==> config.mk <==
export PLATFORM = asap7
export DESIGN_NAME = alu_issue_ctrl
export DESIGN_NICKNAME = d
export VERILOG_FILES = /design/src/rtl/alu_issue_ctrl.sv
export SDC_FILE = /design/constraint.sdc
export NUM_CORES = 1
export LEC_CHECK = 0
export ABC_CLOCK_PERIOD_IN_PS = 470
export BUFFER_PORTS_ARGS = -buffer_cell BUFx4_ASAP7_75t_R
export CORE_UTILIZATION = 29
export CORNER = BC
export DETAILED_ROUTE_END_ITERATION = 10
export GPL_TIMING_DRIVEN = 0
export PLACE_DENSITY = 0.55
export RECOVER_POWER = 50
export SYNTH_ARGS = -nofsm -noshare
export SYNTH_HDL_FRONTEND = slang
export SYNTH_SLANG_ARGS = --single-unit
==> constraint.sdc <==
# times in ps, capacitances in fF
create_clock -name clk -period 470 [get_ports clk]
set_input_delay 0 -clock clk [delete_from_list [all_inputs] [get_ports clk]]
set_output_delay 0 -clock clk [all_outputs]
set_load 1 [all_outputs]
==> src/rtl/alu_issue_ctrl.sv <==
// Issue/execute stage in front of the 16-bit LE/XOR ALU.
// A single EX register drives the ALU; its results go, tagged, into a small circular result FIFO.
module alu_issue_ctrl #(
  parameter int unsigned DEPTH = 4,
  parameter int unsigned TAG_W = 4
) (
  input  logic                     clk,
  input  logic                     rst_n,
  input  logic                     in_valid,
  output logic                     in_ready,
  input  logic [15:0]              in_a,
  input  logic [15:0]              in_b,
  input  logic [3:0]               in_opcode,
  input  logic [TAG_W-1:0]         in_tag,
  output logic [15:0]              alu_a,
  output logic [15:0]              alu_b,
  output logic [3:0]               alu_opcode,
  input  logic [15:0]              alu_result,
  output logic                     out_valid,
  input  logic                     out_ready,
  output logic [15:0]              out_result,
  output logic [TAG_W-1:0]         out_tag,
  output logic                     out_illegal,
  output logic [$clog2(DEPTH):0]   fifo_count,
  output logic [7:0]               illegal_cnt
);

  localparam int unsigned PTR_W = $clog2(DEPTH);
  localparam int unsigned CNT_W = PTR_W + 1;
  localparam logic [3:0]  OP_LE  = 4'h4;
  localparam logic [3:0]  OP_XOR = 4'h5;

  typedef struct packed {
    logic [15:0]      result;
    logic [TAG_W-1:0] tag;
    logic             illegal;
  } entry_t;

  logic             ex_valid;
  logic [15:0]      ex_a;
  logic [15:0]      ex_b;
  logic [3:0]       ex_op;
  logic [TAG_W-1:0] ex_tag;

  entry_t           mem [DEPTH];
  logic [PTR_W-1:0] wr_ptr;
  logic [PTR_W-1:0] rd_ptr;
  logic [CNT_W-1:0] count;
  logic [7:0]       ill_cnt;

  logic   fifo_full;
  logic   fifo_empty;
  logic   accept;
  logic   push;
  logic   pop;
  logic   ex_illegal;
  entry_t push_entry;

  assign fifo_full  = (count == CNT_W'(DEPTH));
  assign fifo_empty = (count == '0);
  assign in_ready   = !ex_valid || !fifo_full;
  assign accept     = in_valid && in_ready;
  assign push       = ex_valid && !fifo_full;
  assign pop        = out_ready && !fifo_empty;
  assign ex_illegal = (ex_op != OP_LE) && (ex_op != OP_XOR);

  assign alu_a      = ex_a;
  assign alu_b      = ex_b;
  assign alu_opcode = ex_valid ? ex_op : 4'h0;

  assign out_valid   = !fifo_empty;
  assign out_result  = mem[rd_ptr].result;
  assign out_tag     = mem[rd_ptr].tag;
  assign out_illegal = mem[rd_ptr].illegal;
  assign fifo_count  = count;
  assign illegal_cnt = ill_cnt;

  // Illegal opcodes bypass the ALU and carry a zero result.
  always_comb begin
    push_entry.result  = ex_illegal ? 16'h0000 : alu_result;
    push_entry.tag     = ex_tag;
    push_entry.illegal = ex_illegal;
  end

  // EX register: reload on accept, otherwise empty once pushed, else hold.
  always_ff @(posedge clk or negedge rst_n) begin
    if (!rst_n) begin
      ex_valid <= 1'b0;
      ex_a     <= '0;
      ex_b     <= '0;
      ex_op    <= '0;
      ex_tag   <= '0;
    end else if (accept) begin
      ex_valid <= 1'b1;
      ex_a     <= in_a;
      ex_b     <= in_b;
      ex_op    <= in_opcode;
      ex_tag   <= in_tag;
    end else if (push) begin
      ex_valid <= 1'b0;
    end
  end

  // Result FIFO storage and pointers; a push while full waits for the next edge.
  always_ff @(posedge clk or negedge rst_n) begin
    if (!rst_n) begin
      for (int unsigned i = 0; i < DEPTH; i++) mem[i] <= '0;
      wr_ptr <= '0;
      rd_ptr <= '0;
      count  <= '0;
    end else begin
      if (push) begin
        mem[wr_ptr] <= push_entry;
        wr_ptr      <= wr_ptr + PTR_W'(1);
      end
      if (pop) rd_ptr <= rd_ptr + PTR_W'(1);
      unique case ({push, pop})
        2'b10:   count <= count + CNT_W'(1);
        2'b01:   count <= count - CNT_W'(1);
        default: count <= count;
      endcase
    end
  end

  // Saturating illegal-opcode counter, stepped at the push edge.
  always_ff @(posedge clk or negedge rst_n) begin
    if (!rst_n) begin
      ill_cnt <= '0;
    end else if (push && ex_illegal && (ill_cnt != 8'hFF)) begin
      ill_cnt <= ill_cnt + 8'd1;
    end
  end

endmodule
==> asap7_excerpts/config.mk <==
# Some lines of asap7/config.mk
# The design's config.mk overrides what is set with ?=.
export DONT_USE_CELLS          = *x1p*_ASAP7* *xp*_ASAP7*
export DONT_USE_CELLS          += SDF* ICG*
export PLACE_DENSITY ?= 0.60
export MIN_ROUTING_LAYER       ?= M2
export MIN_CLK_ROUTING_LAYER   ?= M4
export MAX_ROUTING_LAYER       ?= M7
==> asap7_excerpts/tech.lef <==
# Some lines of asap7/lef/asap7_tech_1x_201209.lef
LAYER M1
  TYPE ROUTING ;
  DIRECTION VERTICAL ;
  PITCH 0.036 ;
  WIDTH 0.018 ;
END M1
LAYER M2
  TYPE ROUTING ;
  DIRECTION HORIZONTAL ;
  WIDTH 0.018 ;
  PITCH 0.045 0.036 ;
END M2
LAYER M3
  TYPE ROUTING ;
  DIRECTION VERTICAL ;
  PITCH 0.036 ;
  WIDTH 0.018 ;
END M3
LAYER M4
  TYPE ROUTING ;
  DIRECTION HORIZONTAL ;
  PITCH 0.048 ;
  WIDTH 0.024 ;
END M4
LAYER M5
  TYPE ROUTING ;
  DIRECTION VERTICAL ;
  PITCH 0.048 ;
  WIDTH 0.024 ;
END M5
LAYER M6
  TYPE ROUTING ;
  DIRECTION HORIZONTAL ;
  PITCH 0.064 ;
  WIDTH 0.032 ;
END M6
LAYER M7
  TYPE ROUTING ;
  DIRECTION VERTICAL ;
  PITCH 0.064 ;
  WIDTH 0.032 ;
  TYPE ROUTING ;
  DIRECTION VERTICAL ;
END M7
# Some lines of asap7/lef/asap7sc7p5t_28_R_1x_220121a.lef
SITE asap7sc7p5t
  CLASS CORE ;
  SIZE 0.054 BY 0.270 ;
END asap7sc7p5t
==> asap7_excerpts/setRC.tcl <==
# Some lines of asap7/setRC.tcl
# Resistance in kohm and capacitance in fF, per um of wire. Final timing uses extracted values instead.
set_layer_rc -layer M2 -resistance 4.62311E-02 -capacitance 1.84542E-01
set_layer_rc -layer M3 -resistance 3.63251E-02 -capacitance 1.53955E-01
set_layer_rc -layer M4 -resistance 2.03083E-02 -capacitance 1.89434E-01
set_layer_rc -layer M5 -resistance 1.93005E-02 -capacitance 1.71593E-01
set_layer_rc -layer M6 -resistance 1.18619E-02 -capacitance 1.76146E-01
set_layer_rc -layer M7 -resistance 1.25311E-02 -capacitance 1.47030E-01
set_wire_rc -signal -resistance 3.23151E-02 -capacitance 1.73323E-01
set_wire_rc -clock -resistance 5.13971E-02 -capacitance 1.44549E-01
==> asap7_excerpts/cells.lib <==
/* Parts of the Liberty data used for synthesis and timing (excerpt, values as in the source).
   Cells: for some kinds of gate, the type with the most total area after synthesis. Some cells of
   the worst setup path after synthesis are included. Delay tables are given for some arcs of that
   path, cut to the rows and columns near its slews and loads. All files have the units and
   conditions of the first. Other cells, attributes and tables are omitted. */
/* asap7/lib/NLDM/asap7sc7p5t_AO_RVT_FF_nldm_211120.lib.gz */
library (asap7sc7p5t_AO_RVT_FF_nldm_211120) {
  delay_model : table_lookup;
  capacitive_load_unit (1,ff);
  leakage_power_unit : "1pW";
  time_unit : "1ps";
  voltage_unit : "1V";
  input_threshold_pct_fall : 50;
  input_threshold_pct_rise : 50;
  nom_temperature : 0;
  nom_voltage : 0.77;
  output_threshold_pct_fall : 50;
  output_threshold_pct_rise : 50;
  slew_lower_threshold_pct_fall : 10;
  slew_lower_threshold_pct_rise : 10;
  slew_upper_threshold_pct_fall : 90;
  slew_upper_threshold_pct_rise : 90;
  operating_conditions (PVT_0P77V_0C) {
    process : 1;
    temperature : 0;
    voltage : 0.77;
  }
  cell (AO21x1_ASAP7_75t_R) {
    area : 0.08748;
    leakage_power () {
      value : 82.0151;
    }
    pin (Y) {
      direction : output;
      function : "(A1 * A2) + (B)";
      max_capacitance : 46.08;
    }
    pin (A1) {
      direction : input;
      capacitance : 0.620008;
      rise_capacitance : 0.620008;
      fall_capacitance : 0.611597;
    }
    pin (A2) {
      direction : input;
      capacitance : 0.634173;
      rise_capacitance : 0.634173;
      fall_capacitance : 0.634001;
    }
    pin (B) {
      direction : input;
      capacitance : 0.634463;
      rise_capacitance : 0.626818;
      fall_capacitance : 0.634463;
    }
  }
}
/* asap7/lib/NLDM/asap7sc7p5t_SIMPLE_RVT_FF_nldm_211120.lib.gz */
library (asap7sc7p5t_SIMPLE_RVT_FF_nldm_250407) {
  lu_table_template (delay_template_7x7) {
    variable_1 : input_net_transition;
    variable_2 : total_output_net_capacitance;
  }
  cell (AND5x1_ASAP7_75t_R) {
    area : 0.11664;
    pin (Y) {
      direction : output;
      function : "(A * B * C * D * E)";
      max_capacitance : 368.64;
      timing () {
        related_pin : "E";
        timing_sense : positive_unate;
        timing_type : combinational;
        cell_fall (delay_template_7x7) {
          index_1 ("20, 40");
          index_2 ("5.76, 11.52");
          values ( \
            "34.0795, 47.5632", \
            "39.9215, 53.4149" \
          );
        }
      }
    }
    pin (A) {
      direction : input;
      capacitance : 0.565781;
      rise_capacitance : 0.563914;
      fall_capacitance : 0.565781;
    }
    pin (B) {
      direction : input;
      capacitance : 0.521039;
      rise_capacitance : 0.521039;
      fall_capacitance : 0.510908;
    }
    pin (C) {
      direction : input;
      capacitance : 0.519626;
      rise_capacitance : 0.519626;
      fall_capacitance : 0.508592;
    }
    pin (D) {
      direction : input;
      capacitance : 0.519304;
      rise_capacitance : 0.519304;
      fall_capacitance : 0.507665;
    }
    pin (E) {
      direction : input;
      capacitance : 0.560405;
      rise_capacitance : 0.560405;
      fall_capacitance : 0.547897;
    }
  }
  cell (NAND2x1_ASAP7_75t_R) {
    area : 0.08748;
    cell_leakage_power : 73.0228;
    leakage_power () {
      value : 73.0228;
    }
    pin (Y) {
      direction : output;
      function : "(!A) + (!B)";
      max_capacitance : 46.08;
    }
    pin (A) {
      direction : input;
      capacitance : 1.07898;
      rise_capacitance : 1.07898;
      fall_capacitance : 1.04531;
    }
    pin (B) {
      direction : input;
      capacitance : 1.08055;
      rise_capacitance : 1.07894;
      fall_capacitance : 1.08055;
    }
  }
  cell (OR5x1_ASAP7_75t_R) {
    area : 0.11664;
    pin (Y) {
      direction : output;
      function : "(A) + (B) + (C) + (D) + (E)";
      max_capacitance : 46.08;
      timing () {
        related_pin : "E";
        timing_sense : positive_unate;
        timing_type : combinational;
        cell_fall (delay_template_7x7) {
          index_1 ("20, 40, 80");
          index_2 ("0.72, 1.44, 2.88");
          values ( \
            "33.7983, 36.968, 42.1233", \
            "36.176, 39.3605, 44.5211", \
            "39.1863, 42.4702, 47.7857" \
          );
        }
      }
    }
    pin (A) {
      direction : input;
      capacitance : 0.56734;
      rise_capacitance : 0.56734;
      fall_capacitance : 0.565436;
    }
    pin (B) {
      direction : input;
      capacitance : 0.522478;
      rise_capacitance : 0.511084;
      fall_capacitance : 0.522478;
    }
    pin (C) {
      direction : input;
      capacitance : 0.520474;
      rise_capacitance : 0.508527;
      fall_capacitance : 0.520474;
    }
    pin (D) {
      direction : input;
      capacitance : 0.52088;
      rise_capacitance : 0.508005;
      fall_capacitance : 0.52088;
    }
    pin (E) {
      direction : input;
      capacitance : 0.561649;
      rise_capacitance : 0.547954;
      fall_capacitance : 0.561649;
    }
  }
  cell (XNOR2x1_ASAP7_75t_R) {
    area : 0.17496;
    pin (Y) {
      direction : output;
      function : "(A * B) + (!A * !B)";
      max_capacitance : 46.08;
      timing () {
        related_pin : "B";
        timing_sense : non_unate;
        timing_type : combinational;
        cell_rise (delay_template_7x7) {
          index_1 ("5, 10, 20");
          index_2 ("0.72, 1.44, 2.88");
          values ( \
            "7.48955, 9.42992, 13.1912", \
            "8.69749, 10.626, 14.3929", \
            "10.4827, 12.7339, 16.782" \
          );
        }
      }
    }
    pin (A) {
      direction : input;
      capacitance : 1.68122;
      rise_capacitance : 1.63658;
      fall_capacitance : 1.68122;
    }
    pin (B) {
      direction : input;
      capacitance : 1.69924;
      rise_capacitance : 1.68495;
      fall_capacitance : 1.69924;
    }
  }
}
/* asap7/lib/NLDM/asap7sc7p5t_SEQ_RVT_FF_nldm_220123.lib */
library (asap7sc7p5t_SEQ_RVT_FF_nldm_220123) {
  lu_table_template (delay_template_7x7) {
    variable_1 : input_net_transition;
    variable_2 : total_output_net_capacitance;
  }
  cell (DFFASRHQNx1_ASAP7_75t_R) {
    area : 0.37908;
    leakage_power () {
      value : 190.671;
    }
    pin (QN) {
      direction : output;
      function : "IQN";
      max_capacitance : 46.08;
      timing () {
        related_pin : "CLK";
        timing_sense : non_unate;
        timing_type : rising_edge;
        cell_fall (delay_template_7x7) {
          index_1 ("5, 10, 20");
          index_2 ("2.88, 5.76");
          values ( \
            "46.7566, 56.3899", \
            "48.2945, 57.9249", \
            "51.0991, 60.73" \
          );
        }
      }
    }
    pin (CLK) {
      direction : input;
      capacitance : 0.503152;
      rise_capacitance : 0.503152;
      fall_capacitance : 0.502958;
    }
    pin (D) {
      direction : input;
      capacitance : 0.623429;
      rise_capacitance : 0.623429;
      fall_capacitance : 0.620511;
    }
    pin (RESETN) {
      direction : input;
      capacitance : 0.802909;
      rise_capacitance : 0.802909;
      fall_capacitance : 0.800303;
    }
    pin (SETN) {
      direction : input;
      capacitance : 1.16446;
      rise_capacitance : 1.16211;
      fall_capacitance : 1.16446;
    }
    ff (IQN,IQNN) {
      clear : "!SETN";
      clocked_on : "CLK";
      next_state : "!D";
      preset : "!RESETN";
    }
  }
}
* Cells and area after synthesis, for the excerpt's cell types
** Cells by type
- DFFASRHQNx1 :: number 140, area 53.071 um^2
- AO21x1 :: number 94, area 8.223 um^2
- NAND2x1 :: number 92, area 8.048 um^2
- XNOR2x1 :: number 5, area 0.875 um^2
- AND5x1 :: number 1, area 0.117 um^2
- OR5x1 :: number 1, area 0.117 um^2
- other types (27) :: number 403, area 33.738 um^2
- all cells :: number 736, area 104.189 um^2

* Slew, load and delay along the worst setup path after synthesis
No wires, ideal clock.
** Launch
- Path kind :: reg-to-reg
- Clock arrival at the launching flip-flop :: 0.0 ps
** Arc by arc
- DFFASRHQNx1 :: arc CLK -> QN, edge in and out rise -> fall, input transition 0.0 ps, output load 3.62 fF, arc delay 47.7 ps, output arrival 47.7 ps
- OR4x1 :: arc C -> Y, edge in and out fall -> fall, input transition 30.3 ps, output load 2.95 fF, arc delay 37.1 ps, output arrival 84.8 ps
- OR5x1 :: arc E -> Y, edge in and out fall -> fall, input transition 21.4 ps, output load 2.42 fF, arc delay 40.6 ps, output arrival 125.4 ps
- AND5x1 :: arc E -> Y, edge in and out fall -> fall, input transition 20.5 ps, output load 1.70 fF, arc delay 24.7 ps, output arrival 150.1 ps
- XNOR2x1 :: arc B -> Y, edge in and out fall -> rise, input transition 11.6 ps, output load 0.62 fF, arc delay 8.7 ps, output arrival 158.8 ps
** End of the path
- Data arrival time :: 158.8 ps
- Required time :: 454.6 ps
- Setup slack :: 295.8 ps

==> metrics.log <==
[metrics] horizontal die dimension: ~21 µm
[metrics] Final TNS setup: 0 ps
[metrics] via count: 8705
[metrics] final critical-path required period: roughly 240 ps
[metrics] Peak supply drop: roughly 3.8 mV
[metrics] kind of cell adding the most delay to the critical path: buffers and inverters
[metrics] Worst setup SP type: flip-flop
[metrics] most frequently used cell type in the post-synthesis netlist: DFFASRHQNx1_ASAP7_75t_R
[metrics] CTS buffer count: 17
[metrics] DRT iter0 DRCs: 161
[metrics] count of state elements after synthesis: 140
[metrics] transition time at the pin with the least slew margin: 248 ps
[metrics] Ant. Diodes: 0
[metrics] leading post-synthesis cells by instance count: 140 x DFFASRHQNx1_ASAP7_75t_R, 108 x INVx1_ASAP7_75t_R, 94 x AO21x1_ASAP7_75t_R
[metrics] number of endpoints with negative hold slack in the final report: 0
[metrics] final cycle utilization of the critical path: just over 50%
[metrics] number of standard cells after synthesis: 736
[metrics] CP max stage cell: DFFASRHQNx1_ASAP7_75t_R
[metrics] Rows: 69
[metrics] die area: 439 µm²
[metrics] Remaining Overflow, GRT: 0
[metrics] Hold Path Class: in2reg
[metrics] Skew-Pair Late Insertion Delay: 63 ps
[metrics] DRC violations left: 0
[metrics] average cell area after synthesis: 0.142 µm²
[metrics] Layout Skew: ~4.3 ps
[metrics] share of the yosys chip area belonging to registers: 50.9%
[metrics] most used flip-flop cell after synthesis: DFFASRHQNx1_ASAP7_75t_R
[metrics] largest net degree at the start of global routing: 141
[metrics] detailed-placement wirelength estimate: 1750 µm
[metrics] library cells used by synthesis: 33
[metrics] GRT Max-Usage Layer: M2
[metrics] outcome: finished, final reports clean
[metrics] depth of the CTS H-tree: 4
[metrics] starting utilization of the core area: 29.6%
[metrics] Final Max Slew Viols: 0
[metrics] required time worst endpoint: 470 ps
[metrics] Max Cap Viol: 0
[metrics] critical setup path kind: reg2out
[metrics] clock tree from TritonCTS: built
[metrics] power density relative to cell area: 14100 nW/µm²
[metrics] die boundary height: 21.0 µm
[metrics] combined area of all synthesized cells: approximately 100 µm²
[metrics] number of iterations in the first detailed-routing pass: 4
[metrics] P&R area growth vs syn: 44.0%
[metrics] Core Box Area: 352 µm²
[metrics] number of sinks on the clock net: 140
[metrics] largest area contributor in the synthesized netlist: DFFASRHQNx1_ASAP7_75t_R
[metrics] M2 Usage GRT: 17.5%
[metrics] maximum fanout encountered on the critical timing path: 10
[metrics] filler cell count in the final layout: 1721
[metrics] f_max: ~4000 MHz
[metrics] DRT Wirelength: 2730 µm
[metrics] weighted congestion at the end of routability-driven global placement: 0.560
[metrics] ratio of cells with drive above 1 in the final layout: 45.6%
[metrics] unrepaired setup endpoints after global routing: no
[metrics] M3 capacity usage during global routing: between 10% and 20%
[metrics] synth warn: 1
[metrics] post-route ant nets: 0
[metrics] data arrival time of the critical path: 243 ps
[metrics] proportion of synthesized flip-flops having asynchronous set or reset: 100%
[metrics] number of buffers on the longest clock path: 2
[metrics] Routed wire per std cell: 1.93 µm
[metrics] final setup violation count: 0
[metrics] Area contributors post-synth: DFFASRHQNx1_ASAP7_75t_R 51%, AO21x1_ASAP7_75t_R 7.9%, NAND2x1_ASAP7_75t_R 7.7%, OA21x2_ASAP7_75t_R 6.7%, INVx1_ASAP7_75t_R 4.5%
[metrics] slowest cell delay on critical path: 38 ps
[metrics] post-DR vias/cell: 6.14
[metrics] num ports: 130
[metrics] clock slew at reported path FFs: about 16 ps
[metrics] Buffers & Inverters on Critical Path: 4
[metrics] Clk Tree Root Cell: BUFx4_ASAP7_75t_R
[metrics] final std cells w/o fill: around 1400
[metrics] overall global routing resource usage: around 7.7%
[metrics] number of nets in the layout: between 1000 and 1500
[metrics] Buffers on Ports: 129
[metrics] GR Util M4: 3.21%
[metrics] number of cells after detailed placement: between 1000 and 1500
[metrics] leak pwr: 0.0788 µW
[metrics] crit-path cells: BUFx2 -> BUFx2 -> BUFx2 -> OA211x2 -> AO21x1 -> BUFx4
[metrics] Max-Slew Margin vs Limit: 22.4%
[metrics] vias in the first global route: 8236
[metrics] Worst setup EP type: output pin
[metrics] global-route wire length before repair: 4210 µm
[metrics] crit-path most repeated cell: BUFx2_ASAP7_75t_R
[metrics] area share of the largest cell type after synthesis: 50.9%
[cell usage in the layout, fill, tap and decap left out, drive strengths merged, types with 2 or more instances in the layout]
master     netlist  layout
BUF             55     450
NAND2           92      92
OR3              5       5
OA211           25      25
AND2            18      18
AND3            14      14
DFFASRHQN      140     140
AO21            96      96
OR4              2       2
TIEHI            1     140
XNOR2           10      10
AND4            34      34
NOR2            48      48
OA21            68      68
AOI21           11      11
INV            109     118
[area by class of cell]
type / instances / area (µm²) / area share, %
Buffer: 55 / 4.61 / 3.07
Clock buffer: 21 / 3.98 / 2.65
Clock inverter: 9 / 0.758 / 0.505
Inverter: 109 / 4.78 / 3.19
Multi-Input combinational cell: 431 / 41.6 / 27.8
Sequential cell: 140 / 53.1 / 35.4
Tap cell: 138 / 4.02 / 2.68
Tie cell: 140 / 6.12 / 4.08
Timing Repair Buffer: 374 / 31.0 / 20.7
[per-stage QoR]
stage	utilization (%)	cell area, µm²	total power (µW)	setup slack [ps]	hold WS (ps)
finish	42.6	150	2120	227	1.63
detailed placement	36.2	127	1640	282	19.6
floorplan	-	110	1340	296	-16.9
CTS	42.4	149	2130	226	0.0965
global placement	36.2	127	1640	284	19.4
global route	42.6	150	2200	220	0.164
[logic make-up (layout without fill, tap and decap cells)]
group                  count (synthesis)  after routing  synth area share (%)
AND/OR/NAND/NOR                      216            216                  18.9
AO/OA/AOI/OAI                        204            204                  19.3
buffers and inverters                164            568                  9.05
flip-flops                           140            140                  50.9
XOR/XNOR                              11             11                  1.76
other                                  1            140                0.0420
[timing repair]
action,in CTS,in global routing
setup buffers,0,0
resized for setup,0,0
hold buffers,233,10
endpoints found under the hold margin,138,47
endpoints found under the setup margin,0,0
[where the power goes]
group | internal, µW | switching [µW] | total [µW]
Sequential | 553 | 98.7 | 651
Combinational | 554 | 482 | 1040
Clock | 246 | 189 | 435
Total | 1350 | 770 | 2120
[sequential cells by signal (all words and copies together), names as in the netlist]
register and cells:
ex_op 4, illegal_cnt 8, mem 84, ex_valid 1, fifo_count 3, wr_ptr 2
alu_b 16, alu_a 16, ex_tag 4, rd_ptr 2
[layer usage]
layer / vias to the layer above / wire length, µm / share of wire, %
M7: - / 0 / 0
M5: 0 / 41 / 1.5
M1: 3297 / - / -
M4: 54 / 289 / 11
M6: 0 / 0 / 0
M2: 4863 / 1100 / 40
M3: 491 / 1300 / 48
[worst register-to-register path: stages, from the launching register on]
cell and delay, ps:
DFFASRHQNx1_ASAP7_75t_R 56, NAND2x1_ASAP7_75t_R 27, OA211x2_ASAP7_75t_R 31, BUFx3_ASAP7_75t_R 25, AND4x1_ASAP7_75t_R 26, BUFx2_ASAP7_75t_R 13
AO21x1_ASAP7_75t_R 10
[path summary, 6_finish.rpt]
| check | from | endpoint | slack (ps) | depth (start not counted) |
|---|---|---|---|---|
| setup / recovery | rd_ptr[0]$_DFFE_PN0P_ | out_tag[3] | 227 | 6 |
| hold / removal | in_b[3] | alu_b[3]$_DFFE_PN0P_ | 2 | 6 |
| setup reg to reg | fifo_count[0]$_DFFE_PN0P_ | mem[61]$_DFFE_PN0P_ | 267 | 6 |
| hold reg to reg | mem[44]$_DFFE_PN0P_ | mem[44]$_DFFE_PN0P_ | 41 | 1 |
| max in group asynchronous | rst_n | alu_a[12]$_DFFE_PN0P_ | 359 | 7 |
| min in group asynchronous | rst_n | mem[18]$_DFFE_PN0P_ | 25 | 7 |
Note: power is estimated with default switching activity, not from simulation.
